**src/rtl/led_pkg.sv**
```systemverilog
// Shared definitions for the LED matrix path: column geometry and the
// scroll-buffer state encoding. The matrix driver imports the same geometry.
package led_pkg;

  localparam int NUM_COLS = 4;
  localparam int ROW_W    = 8;

  typedef enum logic [1:0] {
    ST_IDLE = 2'd0,
    ST_LOAD = 2'd1,
    ST_SHOW = 2'd2
  } state_t;

endpackage

```
**src/rtl/led_col_ram.sv**
```systemverilog
// Column pattern store: DEPTH x ROW_W, one synchronous write port and four
// asynchronous read ports, so that a whole display window is read each cycle.
module led_col_ram
  import led_pkg::*;
#(
  parameter int DEPTH  = 16,
  parameter int ADDR_W = 4
) (
  input  logic              clk12MHz,
  input  logic              we,
  input  logic [ADDR_W-1:0] waddr,
  input  logic [ROW_W-1:0]  wdata,
  input  logic [ADDR_W-1:0] idx0,
  input  logic [ADDR_W-1:0] idx1,
  input  logic [ADDR_W-1:0] idx2,
  input  logic [ADDR_W-1:0] idx3,
  output logic [ROW_W-1:0]  col0,
  output logic [ROW_W-1:0]  col1,
  output logic [ROW_W-1:0]  col2,
  output logic [ROW_W-1:0]  col3
);

  logic [ROW_W-1:0] mem [DEPTH];

  // Write port; contents are deliberately left uninitialised by reset.
  always_ff @(posedge clk12MHz) begin
    if (we) begin
      mem[waddr] <= wdata;
    end
  end

  assign col0 = mem[idx0];
  assign col1 = mem[idx1];
  assign col2 = mem[idx2];
  assign col3 = mem[idx3];

endmodule

```
**src/rtl/led_scroll_buffer.sv**
```systemverilog
// Column-pattern store and scroller feeding the 4x8 LED matrix driver.
// A message of up to DEPTH column bytes is loaded over a valid/ready stream,
// then a 4-column window slides over it circularly, one column per STEP_DIV
// clocks while run is high.
module led_scroll_buffer
  import led_pkg::*;
#(
  parameter int DEPTH    = 16,
  parameter int ADDR_W   = 4,
  parameter int STEP_DIV = 1200000
) (
  input  logic              clk12MHz,
  input  logic              rst,
  input  logic              wr_valid,
  output logic              wr_ready,
  input  logic [7:0]        wr_data,
  input  logic              wr_last,
  input  logic              clear,
  input  logic              run,
  output logic [7:0]        l1,
  output logic [7:0]        l2,
  output logic [7:0]        l3,
  output logic [7:0]        l4,
  output logic [ADDR_W-1:0] offset,
  output logic              wrap_pulse,
  output logic              showing
);

  localparam int                CNT_W    = (STEP_DIV > 1) ? $clog2(STEP_DIV) : 1;
  localparam logic [CNT_W-1:0]  CNT_LAST = CNT_W'(STEP_DIV - 1);
  localparam logic [ADDR_W-1:0] PTR_LAST = ADDR_W'(DEPTH - 1);

  // Circular successor of a column index inside a message of n columns.
  function automatic logic [ADDR_W-1:0] wrap_inc(input logic [ADDR_W-1:0] i,
                                                  input logic [ADDR_W:0]   n);
    logic [ADDR_W:0] s;
    s = {1'b0, i} + (ADDR_W+1)'(1);
    return (s == n) ? '0 : s[ADDR_W-1:0];
  endfunction

  state_t            state;
  state_t            state_d;
  logic [ADDR_W-1:0] wr_ptr;
  logic [ADDR_W:0]   len;
  logic [CNT_W-1:0]  step_cnt;
  logic              accept;
  logic              beat_last;
  logic [ADDR_W-1:0] idx [NUM_COLS];
  logic [ROW_W-1:0]  col [NUM_COLS];
  logic [ROW_W-1:0]  win [NUM_COLS];

  // clear blocks the write so a beat offered alongside it is never taken.
  assign wr_ready  = (state != ST_SHOW) && !clear;
  assign accept    = wr_valid && wr_ready;
  // The last free slot closes the message even without wr_last.
  assign beat_last = wr_last || (wr_ptr == PTR_LAST);

  // Window index chain starting at offset; short messages repeat circularly.
  always_comb begin
    idx[0] = offset;
    for (int k = 1; k < NUM_COLS; k++) begin
      idx[k] = wrap_inc(idx[k-1], len);
    end
  end

  led_col_ram #(
    .DEPTH  (DEPTH),
    .ADDR_W (ADDR_W)
  ) u_ram (
    .clk12MHz (clk12MHz),
    .we       (accept),
    .waddr    (wr_ptr),
    .wdata    (wr_data),
    .idx0     (idx[0]),
    .idx1     (idx[1]),
    .idx2     (idx[2]),
    .idx3     (idx[3]),
    .col0     (col[0]),
    .col1     (col[1]),
    .col2     (col[2]),
    .col3     (col[3])
  );

  // State register.
  always_ff @(posedge clk12MHz) begin
    if (rst) begin
      state <= ST_IDLE;
    end else begin
      state <= state_d;
    end
  end

  // Next-state logic: load until the final beat, then show until cleared.
  always_comb begin
    state_d = state;
    if (clear) begin
      state_d = ST_IDLE;
    end else begin
      case (state)
        ST_IDLE: if (accept) state_d = beat_last ? ST_SHOW : ST_LOAD;
        ST_LOAD: if (accept && beat_last) state_d = ST_SHOW;
        ST_SHOW: state_d = ST_SHOW;
        default: state_d = ST_IDLE;
      endcase
    end
  end

  // Write pointer and message length; length latches on the closing beat.
  always_ff @(posedge clk12MHz) begin
    if (rst || clear) begin
      wr_ptr <= '0;
      len    <= '0;
    end else if (accept) begin
      wr_ptr <= wr_ptr + ADDR_W'(1);
      if (beat_last) begin
        len <= {1'b0, wr_ptr} + (ADDR_W+1)'(1);
      end
    end
  end

  // Scroll timer and offset; held at zero outside SHOW, frozen while run is low.
  always_ff @(posedge clk12MHz) begin
    if (rst || clear || (state != ST_SHOW)) begin
      offset     <= '0;
      step_cnt   <= '0;
      wrap_pulse <= 1'b0;
    end else begin
      wrap_pulse <= 1'b0;
      if (run) begin
        if (step_cnt == CNT_LAST) begin
          step_cnt   <= '0;
          offset     <= wrap_inc(offset, len);
          wrap_pulse <= (wrap_inc(offset, len) == '0);
        end else begin
          step_cnt <= step_cnt + CNT_W'(1);
        end
      end
    end
  end

  // Registered window; blank whenever not showing.
  always_ff @(posedge clk12MHz) begin
    for (int k = 0; k < NUM_COLS; k++) begin
      if (rst || clear || (state != ST_SHOW)) begin
        win[k] <= '0;
      end else begin
        win[k] <= col[k];
      end
    end
  end

  // Display-active flag, aligned with the registered window.
  always_ff @(posedge clk12MHz) begin
    if (rst) begin
      showing <= 1'b0;
    end else begin
      showing <= (state == ST_SHOW);
    end
  end

  assign l1 = win[0];
  assign l2 = win[1];
  assign l3 = win[2];
  assign l4 = win[3];

endmodule

```
**config.mk**
```make
export PLATFORM = ihp-sg13g2
export DESIGN_NAME = led_scroll_buffer
export DESIGN_NICKNAME = d
export VERILOG_FILES = /design/src/rtl/led_pkg.sv /design/src/rtl/led_col_ram.sv /design/src/rtl/led_scroll_buffer.sv
export SDC_FILE = /design/constraint.sdc
export NUM_CORES = 1
export LEC_CHECK = 0
export BUFFER_PORTS_ARGS = -buffer_cell sg13g2_buf_1
export CAP_MARGIN = 20
export CORE_UTILIZATION = 33
export CTS_CLUSTER_DIAMETER = 60
export DETAILED_ROUTE_END_ITERATION = 8
export PLACE_DENSITY_LB_ADDON = 0.25
export RECOVER_POWER = 100
export SETUP_SLACK_MARGIN = 0.5
export SLEW_MARGIN = 10
export SYNTH_ARGS = -nofsm -noshare
export SYNTH_HDL_FRONTEND = slang
export SYNTH_SLANG_ARGS = --single-unit
export TNS_END_PERCENT = 5
```
**constraint.sdc**
```tcl
create_clock -name clk12MHz -period 6.29 [get_ports clk12MHz]
set_clock_uncertainty 0.1 [all_clocks]
set_input_delay 0.3145 -clock clk12MHz [delete_from_list [all_inputs] [get_ports clk12MHz]]
set_output_delay 0.3145 -clock clk12MHz [all_outputs]
set_load 0.1 [all_outputs]
```
Yosys cells after proc, flatten, opt, wreduce, memory -nomap -nowiden
Memories as Yosys holds them, arrays and structs flattened. A register that Yosys moved wholly into a read port is not among the register bits. Index checks and enable logic that the tools add are counted.

Word-level logic and storage cells: 64. Memories: 2. Bits in registers: 38. Bits in writable memories: 160. Bits of input ports: 14. Output and inout port bits: 39.

Reductions and logical operators: 14. Mux-type cells: 19. Bitwise logic cells: 6. Add/sub/neg operators: 6. Equality and inequality tests: 10.

Memories: u_ram.mem (words 16, width 8, rd ports 4, clocked after Yosys merged registers in 1, write ports 1, RTL line led_col_ram.sv:23) `logic [ROW_W-1:0] mem [DEPTH];`; win (words 4, width 8, rd ports 4, clocked after Yosys merged registers in 0, write ports 4, RTL line led_scroll_buffer.sv:50) `logic [ROW_W-1:0] win [NUM_COLS];`.

Operators by type and width (number): two-way mux 8 bit (4); adder 21 x 1 -> 21 bit, second input constant (1); == test 21 bit, second input constant (1); two-way mux 21 bit (1); adder 4 x 1 -> 5 bit, second input constant (4); two-way mux 4 bit (5); == test 5 bit (3); two-way mux 2 bit (3); inequality test 2 bit, second input constant (3); one-hot mux 2 bit (3 select lines) (1); AND reduction 2 bit (3); two-way mux 1 bit (5); adder 4 x 1 -> 4 bit, second input constant (1); == test 4 bit, second input constant (1); logical NOT 4 bit (1); bitwise OR 1 bit (4); logical AND 1 bit (3); logical OR 1 bit (3); OR reduction 3 bit (1); == test 2 x 1 -> 1 bit, second input constant (1); == test 2 bit, second input constant (1); logical NOT 2 bit (1); inverter 1 bit (2); OR reduction 2 bit (1); logical NOT 1 bit (1).

Longest topological paths before layout
Gate-level depths: netlist (run 1). An unclocked memory read counts as a cell.

Depth after elaboration: 11. Gate-level depth with buffers: 20. Gate-level depth less buffers: 13.

Modules after synthesis
A second synthesis (run 1) with hierarchy kept.

Cells, all modules: 983. Area total of the unflattened synthesis: 22245.6 um^2.

Modules (own cells, without submodules): led_col_ram (cells each 599, area an instance 15761.1 um^2, seq. area each 6270.6 um^2, instances 1); led_scroll_buffer (cells each 384, area an instance 6484.6 um^2, seq. area each 3429.2 um^2, instances 1).

Worst setup path after synthesis (run 1)
Ideal clock, no wire load.

Path type: register to register. Start point: reg offset[1]. End point: mem win[3][6] (netlist: win[1][14]). Data required time: 6.063 ns. Path buffers: 6. Path slack: 3.930 ns. Stages on the path, launching flop included: 20. Setup time: 0.127 ns. Arrival time: 2.133 ns. Period minus slack after synthesis: 2.360 ns. Cell sequence: dfrbpq_1 -> buf_8 -> nor2b_2 -> buf_4 -> a221oi_1 -> nor2_1 -> buf_4 -> a21oi_2 -> mux2_2 -> buf_8 -> o21ai_1 -> buf_4 -> xnor2_1 -> or3_1 -> nor2b_2 -> or2_1 -> buf_4 -> a21oi_1 -> or2_1 -> o21ai_1.

RTL lines: start: declaration (RTL line led_scroll_buffer.sv:24) `output logic [ADDR_W-1:0] offset,`; start signal: assignment (RTL line led_scroll_buffer.sv:132) `offset <= wrap_inc(offset, len);`; end: declaration (RTL line led_scroll_buffer.sv:50).

==> impl_metrics.tcl, run 1 <==
set metrics [dict create \
    use_metal3_pct 14.20 \
    ys_warn_count 1 \
    start_kind "flip-flop" \
    synth_area_leaders "dfrbpq_1 42%, mux2_1 15%, mux4_1 6.9%" \
    syn_area_sq_um 23350 \
    cts_sinks 202 \
    drc_errors 0 \
    rsz0062_at_grt "false" \
    synth_largest_area_cell "dfrbpq_1" \
    drt_iter0_drc 893 \
    final_antenna_net_count 0 \
    r2r_slack_ps 2670 \
    ys_types 36 \
    required_ps 6360 \
    grt_pass1_wl_microns 88010 \
    clockBufferDepth 3 \
    post-route-cell-area_sq_um 26740 \
    die_area_sq_um 90600 \
    dr.pass1.iters 5 \
    metal4_usage_pct 0.7397 \
    vias_per_cell 6.746 \
    crit_end "win[1][4]" \
    maxSlewHeadroom_pct 66.50 \
    cts_tree "done" \
    crit_path_max_fanout 8 \
    worst_slew_pin_slew_ps 840.0 \
    grt_usage_pct 8.613 \
    start_util_pct 33.24 \
    final_util_pct 38.07 \
    cts_hold_buf 0 \
    placed_area_sq_um 24800 \
    htreeDepth 3 \
    clk_latency_ps 300 \
    hp-class "input pin to flip-flop" \
    clock_power_share_pct 41.7 \
    final_nets 1624 \
    area.growth.synth_to_final_pct 14.52 \
    ir_drop_mv 2.321 \
    reg2reg_depth 16 \
    wire_per_inst_microns 36.76 \
    grt_max_degree 9 \
    antenna_found_initial 0 \
    dr_total_vias 11000 \
    status "finished clean" \
    ys_ff_latch 202 \
    die_h_microns 301 \
    diodes 0 \
    final_layout_size_suffix_gt1_share_pct 3.926 \
    setup-violations-final 0 \
    power_density_nw_per_um2 125.5 \
    ys_seq_area_share_pct 42.38 \
    combPwrFrac_pct 4.8 \
    drv_fanout 0 \
    drt_wl_total_microns 59920 \
    setup_tns_ps 0 \
    finalCriticalPeriod_ps 3624 \
    synth_top_area_share_pct 42.38 \
    dp_hpwl_microns 46240 \
    switching_share_pct 16.88 \
    worst-setup-path-type "flip-flop to flip-flop" \
    busiest_layer "Metal2" \
    p_int_mw 2.786 \
    dieWidth_microns 301 \
    io_pins 53 \
    r2r_start "offset[1]" \
    avgSynthCellArea_sq_um 17.45 \
    clk_pin_slew_ps 20 \
    p_seq_share_pct 53.5 \
    std_cell_rows 70 \
    cts_root_buffer "buf_8" \
    final_cell_mix "202 x dfrbpq_1, 202 x tiehi, 188 x mux2_1" \
    fillCellCount 4456 \
    cts_buffers 41 \
    p_total_mw 3.355 \
    period_share_pct 57.62 \
    startpoint "offset[1]" \
    r2r_end "win[1][4]" \
    cts_resized 0 \
    postSynthCellCount 1338 \
    max_cap_violations 0 \
    post-cts-setup-buffers 0 \
    hold_violations 0 \
    power_leakage_nw 2830 \
    io_buffers 52 \
    place_congestion 0.5164 \
    fmax_ghz 0.2759 \
    n_tap_cell 0 \
    worstPathArrival_ps 3690 \
    p_sw_mw 0.5662 \
    grt.overflow.total 0 \
    cp-end-kind "flip-flop" \
    core-area_sq_um 70240 \
    grt_use_metal2_pct 20.10 \
    grt_pass1_vias 10900 \
    maxSlewViolCount 0 \
]
## layer usage
layer | wire (microns) | vias up | share of wire, %
Metal1 | - | 5352 | -
Metal2 | 28870 | 5162 | 48
Metal3 | 27360 | 467 | 46
Metal4 | 3596 | 15 | 6.0
Metal5 | 83 | - | 0.14
## registers in the layout, indices dropped and copies added (netlist names), named ones only
| name | cells |
|---|---|
| u_ram.mem | 128 |
| win | 32 |
| offset | 4 |
| showing | 1 |
| len | 5 |
| wr_ptr | 4 |
| wrap_pulse | 1 |
| step_cnt | 21 |
| state | 2 |
## synthesized netlist by cell type, drive strengths merged
master    n
dfrbpq  202
nor4      5
xor2     11
inv      35
nor3     31
or4       2
and2     11
a21oi    62
xnor2    24
buf     139
a21o      6
and3      4
a22oi    27
o21ai    82
nand3b    5
nand2   115
or2      16
mux4     42
or3       9
nand2b   23
nor2    146
nand3    27
and4      3
nand4     8
a221oi   77
nor2b    37
mux2    188
tiehi     1
## final cells by class
cell class / count / area [sq um] / share of cell area [%]
clock buffer: 46 / 1847 / 6.908
clock inverter: 17 / 117.9 / 0.4411
inverter: 35 / 190.5 / 0.7125
multi-input combinational: 961 / 12010 / 44.91
sequential: 202 / 9896 / 37.01
tie: 202 / 1466 / 5.483
timing repair buffer: 167 / 1212 / 4.533
## logic make-up (layout without fill, tap and decap cells)
| kind of cell | count (synthesis) | after routing | share of synthesized area, % |
|---|---|---|---|
| compound gates | 254 | 254 | 11.99 |
| xor+xnor | 35 | 35 | 2.176 |
| buf+inv | 174 | 265 | 6.046 |
| flops | 202 | 202 | 42.38 |
| mux | 230 | 230 | 21.47 |
| other cells | 1 | 202 | 0.03108 |
| simple gates | 442 | 442 | 15.91 |
## per-stage QoR
step	setup slack (ps)	instances	hold WS, ps
2_1_floorplan	3930	1539	173.3
3_3_place_gp	3047	1567	208.5
3_5_place_dp	2995	1567	209.9
4_1_cts	2967	1630	14.84
5_1_grt	2470	1630	14.95
6_report	2666	1630	45.29
## critical path: stages (launching register included)
cell      delay [ps]
dfrbpq_1         260
buf_1            210
xnor2_1           90
a221oi_1         270
nor2_1           150
buf_1            150
a21oi_1          200
mux2_1           230
or3_1            160
buf_1            190
nand2_1          330
nor2_1           430
buf_1            270
a221oi_1         140
a22oi_1          130
a21oi_1          110
nor2_1            60
## worst min-delay path by stage
stage	startpoint	to	slack, ps	cells past startpoint
6_report	rst	showing	50	2
5_1_grt	rst	showing	10	2
4_1_cts	rst	showing	10	2
3_5_place_dp	state[1]	showing	210	2
3_3_place_gp	state[1]	showing	210	2
2_1_floorplan	state[1]	showing	170	2
## power by group through the flow
stage | sequential, mW | combinational, mW | clock, mW
3_5_place_dp | 1.81 | 0.158 | 0
4_1_cts | 1.79 | 0.159 | 1.41
5_1_grt | 1.80 | 0.178 | 1.47
6_report | 1.80 | 0.161 | 1.40
3_3_place_gp | 1.81 | 0.158 | 0
2_1_floorplan | 1.80 | 0.123 | 0
Note: power is estimated with default switching activity, not from simulation.
==> run 2, diff against run 1 <==
clock period = 3.07 ns   (was 6.29 ns; I/O delays follow)
==> run 2 against run 1 <==
Effect of this change: fmax up 35%; largest power group unchanged; largest cell class unchanged; critical path depth up 2; combinational power up 120%; sequential share of layout area down 1.9 points; design area up 5.3%; die area unchanged; critical endpoint is now win[1][10].
==> impl_metrics.tcl, run 2 (synthesized netlist as in run 1, its figures left out) <==
set metrics [dict create \
    dp_hpwl_microns 45830 \
    setup_ws_ps 376.9 \
    wl_metal2_microns 28630 \
    top_register "u_ram.mem" \
    start_kind "flip-flop" \
    clockBufferDepth 3 \
    power_density_nw_per_um2 263.8 \
    final_antenna_net_count 0 \
    power_leakage_nw 2780 \
    final_cell_mix "202 x dfrbpq_1, 202 x tiehi, 201 x buf_1" \
    hold_start "wr_valid" \
    grt_usage_pct 8.528 \
    maxSlewHeadroom_pct 75.88 \
    final_layout_size_suffix_gt1_share_pct 8.566 \
    htreeDepth 3 \
    drt_iter0_drc 753 \
    worst_slew_pin_slew_ps 604.7 \
    wire_per_inst_microns 34.93 \
    drt_wl_total_microns 59940 \
    r2r_start "offset[1]" \
    post-route-cell-area_sq_um 28160 \
    largest_reg_flops 128 \
    dr_wl_metal3_microns 27300 \
    n_tap_cell 0 \
    status "finished clean" \
    grt.overflow.total 0 \
    cts_root_buffer "buf_8" \
    placed_area_sq_um 25140 \
    multi_input_area_sq_um 12120 \
    start_util_pct 33.24 \
    die_h_microns 301 \
    hold_violations 0 \
    grt_pass1_vias 11010 \
    required_ps 3160 \
    diodes 0 \
    dieWidth_microns 301 \
    hp-class "input pin to flip-flop" \
    grt_pass1_wl_microns 87220 \
    dr_wl_metal4_microns 3916 \
    maxSlewViolCount 0 \
    place_congestion 0.5085 \
    preCtsSetupSlack_ps 139.1 \
    io_buffers 52 \
    fmax_ghz 0.3713 \
    dr_total_vias 11320 \
    ir_drop_mv 3.947 \
    reg.largest.list "u_ram.mem: 128 flops, win: 32 flops, step_cnt: 21 flops" \
    area.growth.synth_to_final_pct 20.61 \
    std_cell_rows 70 \
    vias_per_cell 6.595 \
    drv_fanout 0 \
    cp-end-kind "flip-flop" \
    clk_pin_slew_ps 20 \
    antenna_found_initial 0 \
    startpoint "offset[1]" \
    finalCriticalPeriod_ps 2693 \
    worst-setup-path-type "flip-flop to flip-flop" \
    setup-violations-final 0 \
    seq_area_sq_um 9896 \
    drc_errors 0 \
    cts_buffers 42 \
    fillCellCount 4334 \
    worstPathArrival_ps 2780 \
    rsz0062_at_grt "true" \
    core-area_sq_um 70240 \
    cts_tree "done" \
    clk_latency_ps 310 \
    setup_tns_ps 0 \
    period_share_pct 87.72 \
    final_nets 1709 \
    die_area_sq_um 90600 \
    grt_max_degree 9 \
    crit_path_max_fanout 7 \
    io_pins 53 \
    dr.pass1.iters 5 \
    cts_sinks 202 \
    max_cap_violations 0 \
]
==> run 2: changes by cell type in the layout (fill, tap and decap cells not counted), sizes merged <==
| cell | previous run | this run |
|---|---|---|
| dlygate4sd3 | 0 | 7 |
| buf | 213 | 300 |
| inv | 52 | 44 |
==> run 2: repair_timing <==
item | CTS | global route
endpoints found under the setup margin | 24 | 26
gates resized for setup | 29 | 36
pin swaps | 8 | 21
hold buffers | 7 | 0
endpoints found under the hold margin | 10 | 0
setup buffers | 14 | 26
==> run 2: critical path: stages (launching register included) <==
cell and delay [ps]:
dfrbpq_1 230, buf_8 110, buf_1 70, and2_2 130, a21oi_2 90, nor2_1 150
buf_1 190, and2_1 210, buf_2 140, nor2_2 70, nor2_1 70, a221oi_1 70
or3_1 170, nor2b_2 140, nor2_1 100, buf_1 170, o21ai_1 80, nor2b_1 140
a21o_1 120
==> run 2: layout make-up <==
class	count	share of cell area, %
inverter	35	0.6829
clock inverter	9	0.2964
sequential	202	35.14
clock buffer	56	8.092
multi-input combinational	961	43.04
timing repair buffer	251	7.538
tie	202	5.206
==> run 2: worst paths after layout <==
kind                     end  slack [ps]  cells past startpoint
setup / recovery  win[1][10]         380                     18
hold / removal     wr_ptr[0]          60                      4
setup reg to reg  win[1][10]         380                     18
hold reg to reg      showing         210                      2
==> run 2: per-layer routing <==
layer   GRT usage (%)  up-vias  part of all wire [%]
Metal1              -     5525                     -
Metal2          20.34     5263                    48
Metal3          14.06      515                    46
Metal4         0.2921       14                   6.5
Metal5              0        -                  0.16
==> run 2: through the flow <==
stage | utilization [%] | total power [mW] | cells | hold slack, ps
6_report | 40.10 | 7.430 | 1716 | 59.01
5_1_grt | 40.10 | 7.610 | 1716 | 49.71
4_1_cts | 39.62 | 7.436 | 1690 | 35.45
3_5_place_dp | 35.79 | 4.037 | 1604 | 190.6
3_3_place_gp | 35.79 | 4.035 | 1604 | 186.1
2_1_floorplan | - | 3.937 | 1539 | 109.4
==> run 2: where the power goes <==
part	internal [mW]	switching (mW)
clock	2.38	1.02
sequential	3.63	0.0507
combinational	0.157	0.196
total	6.16	1.26
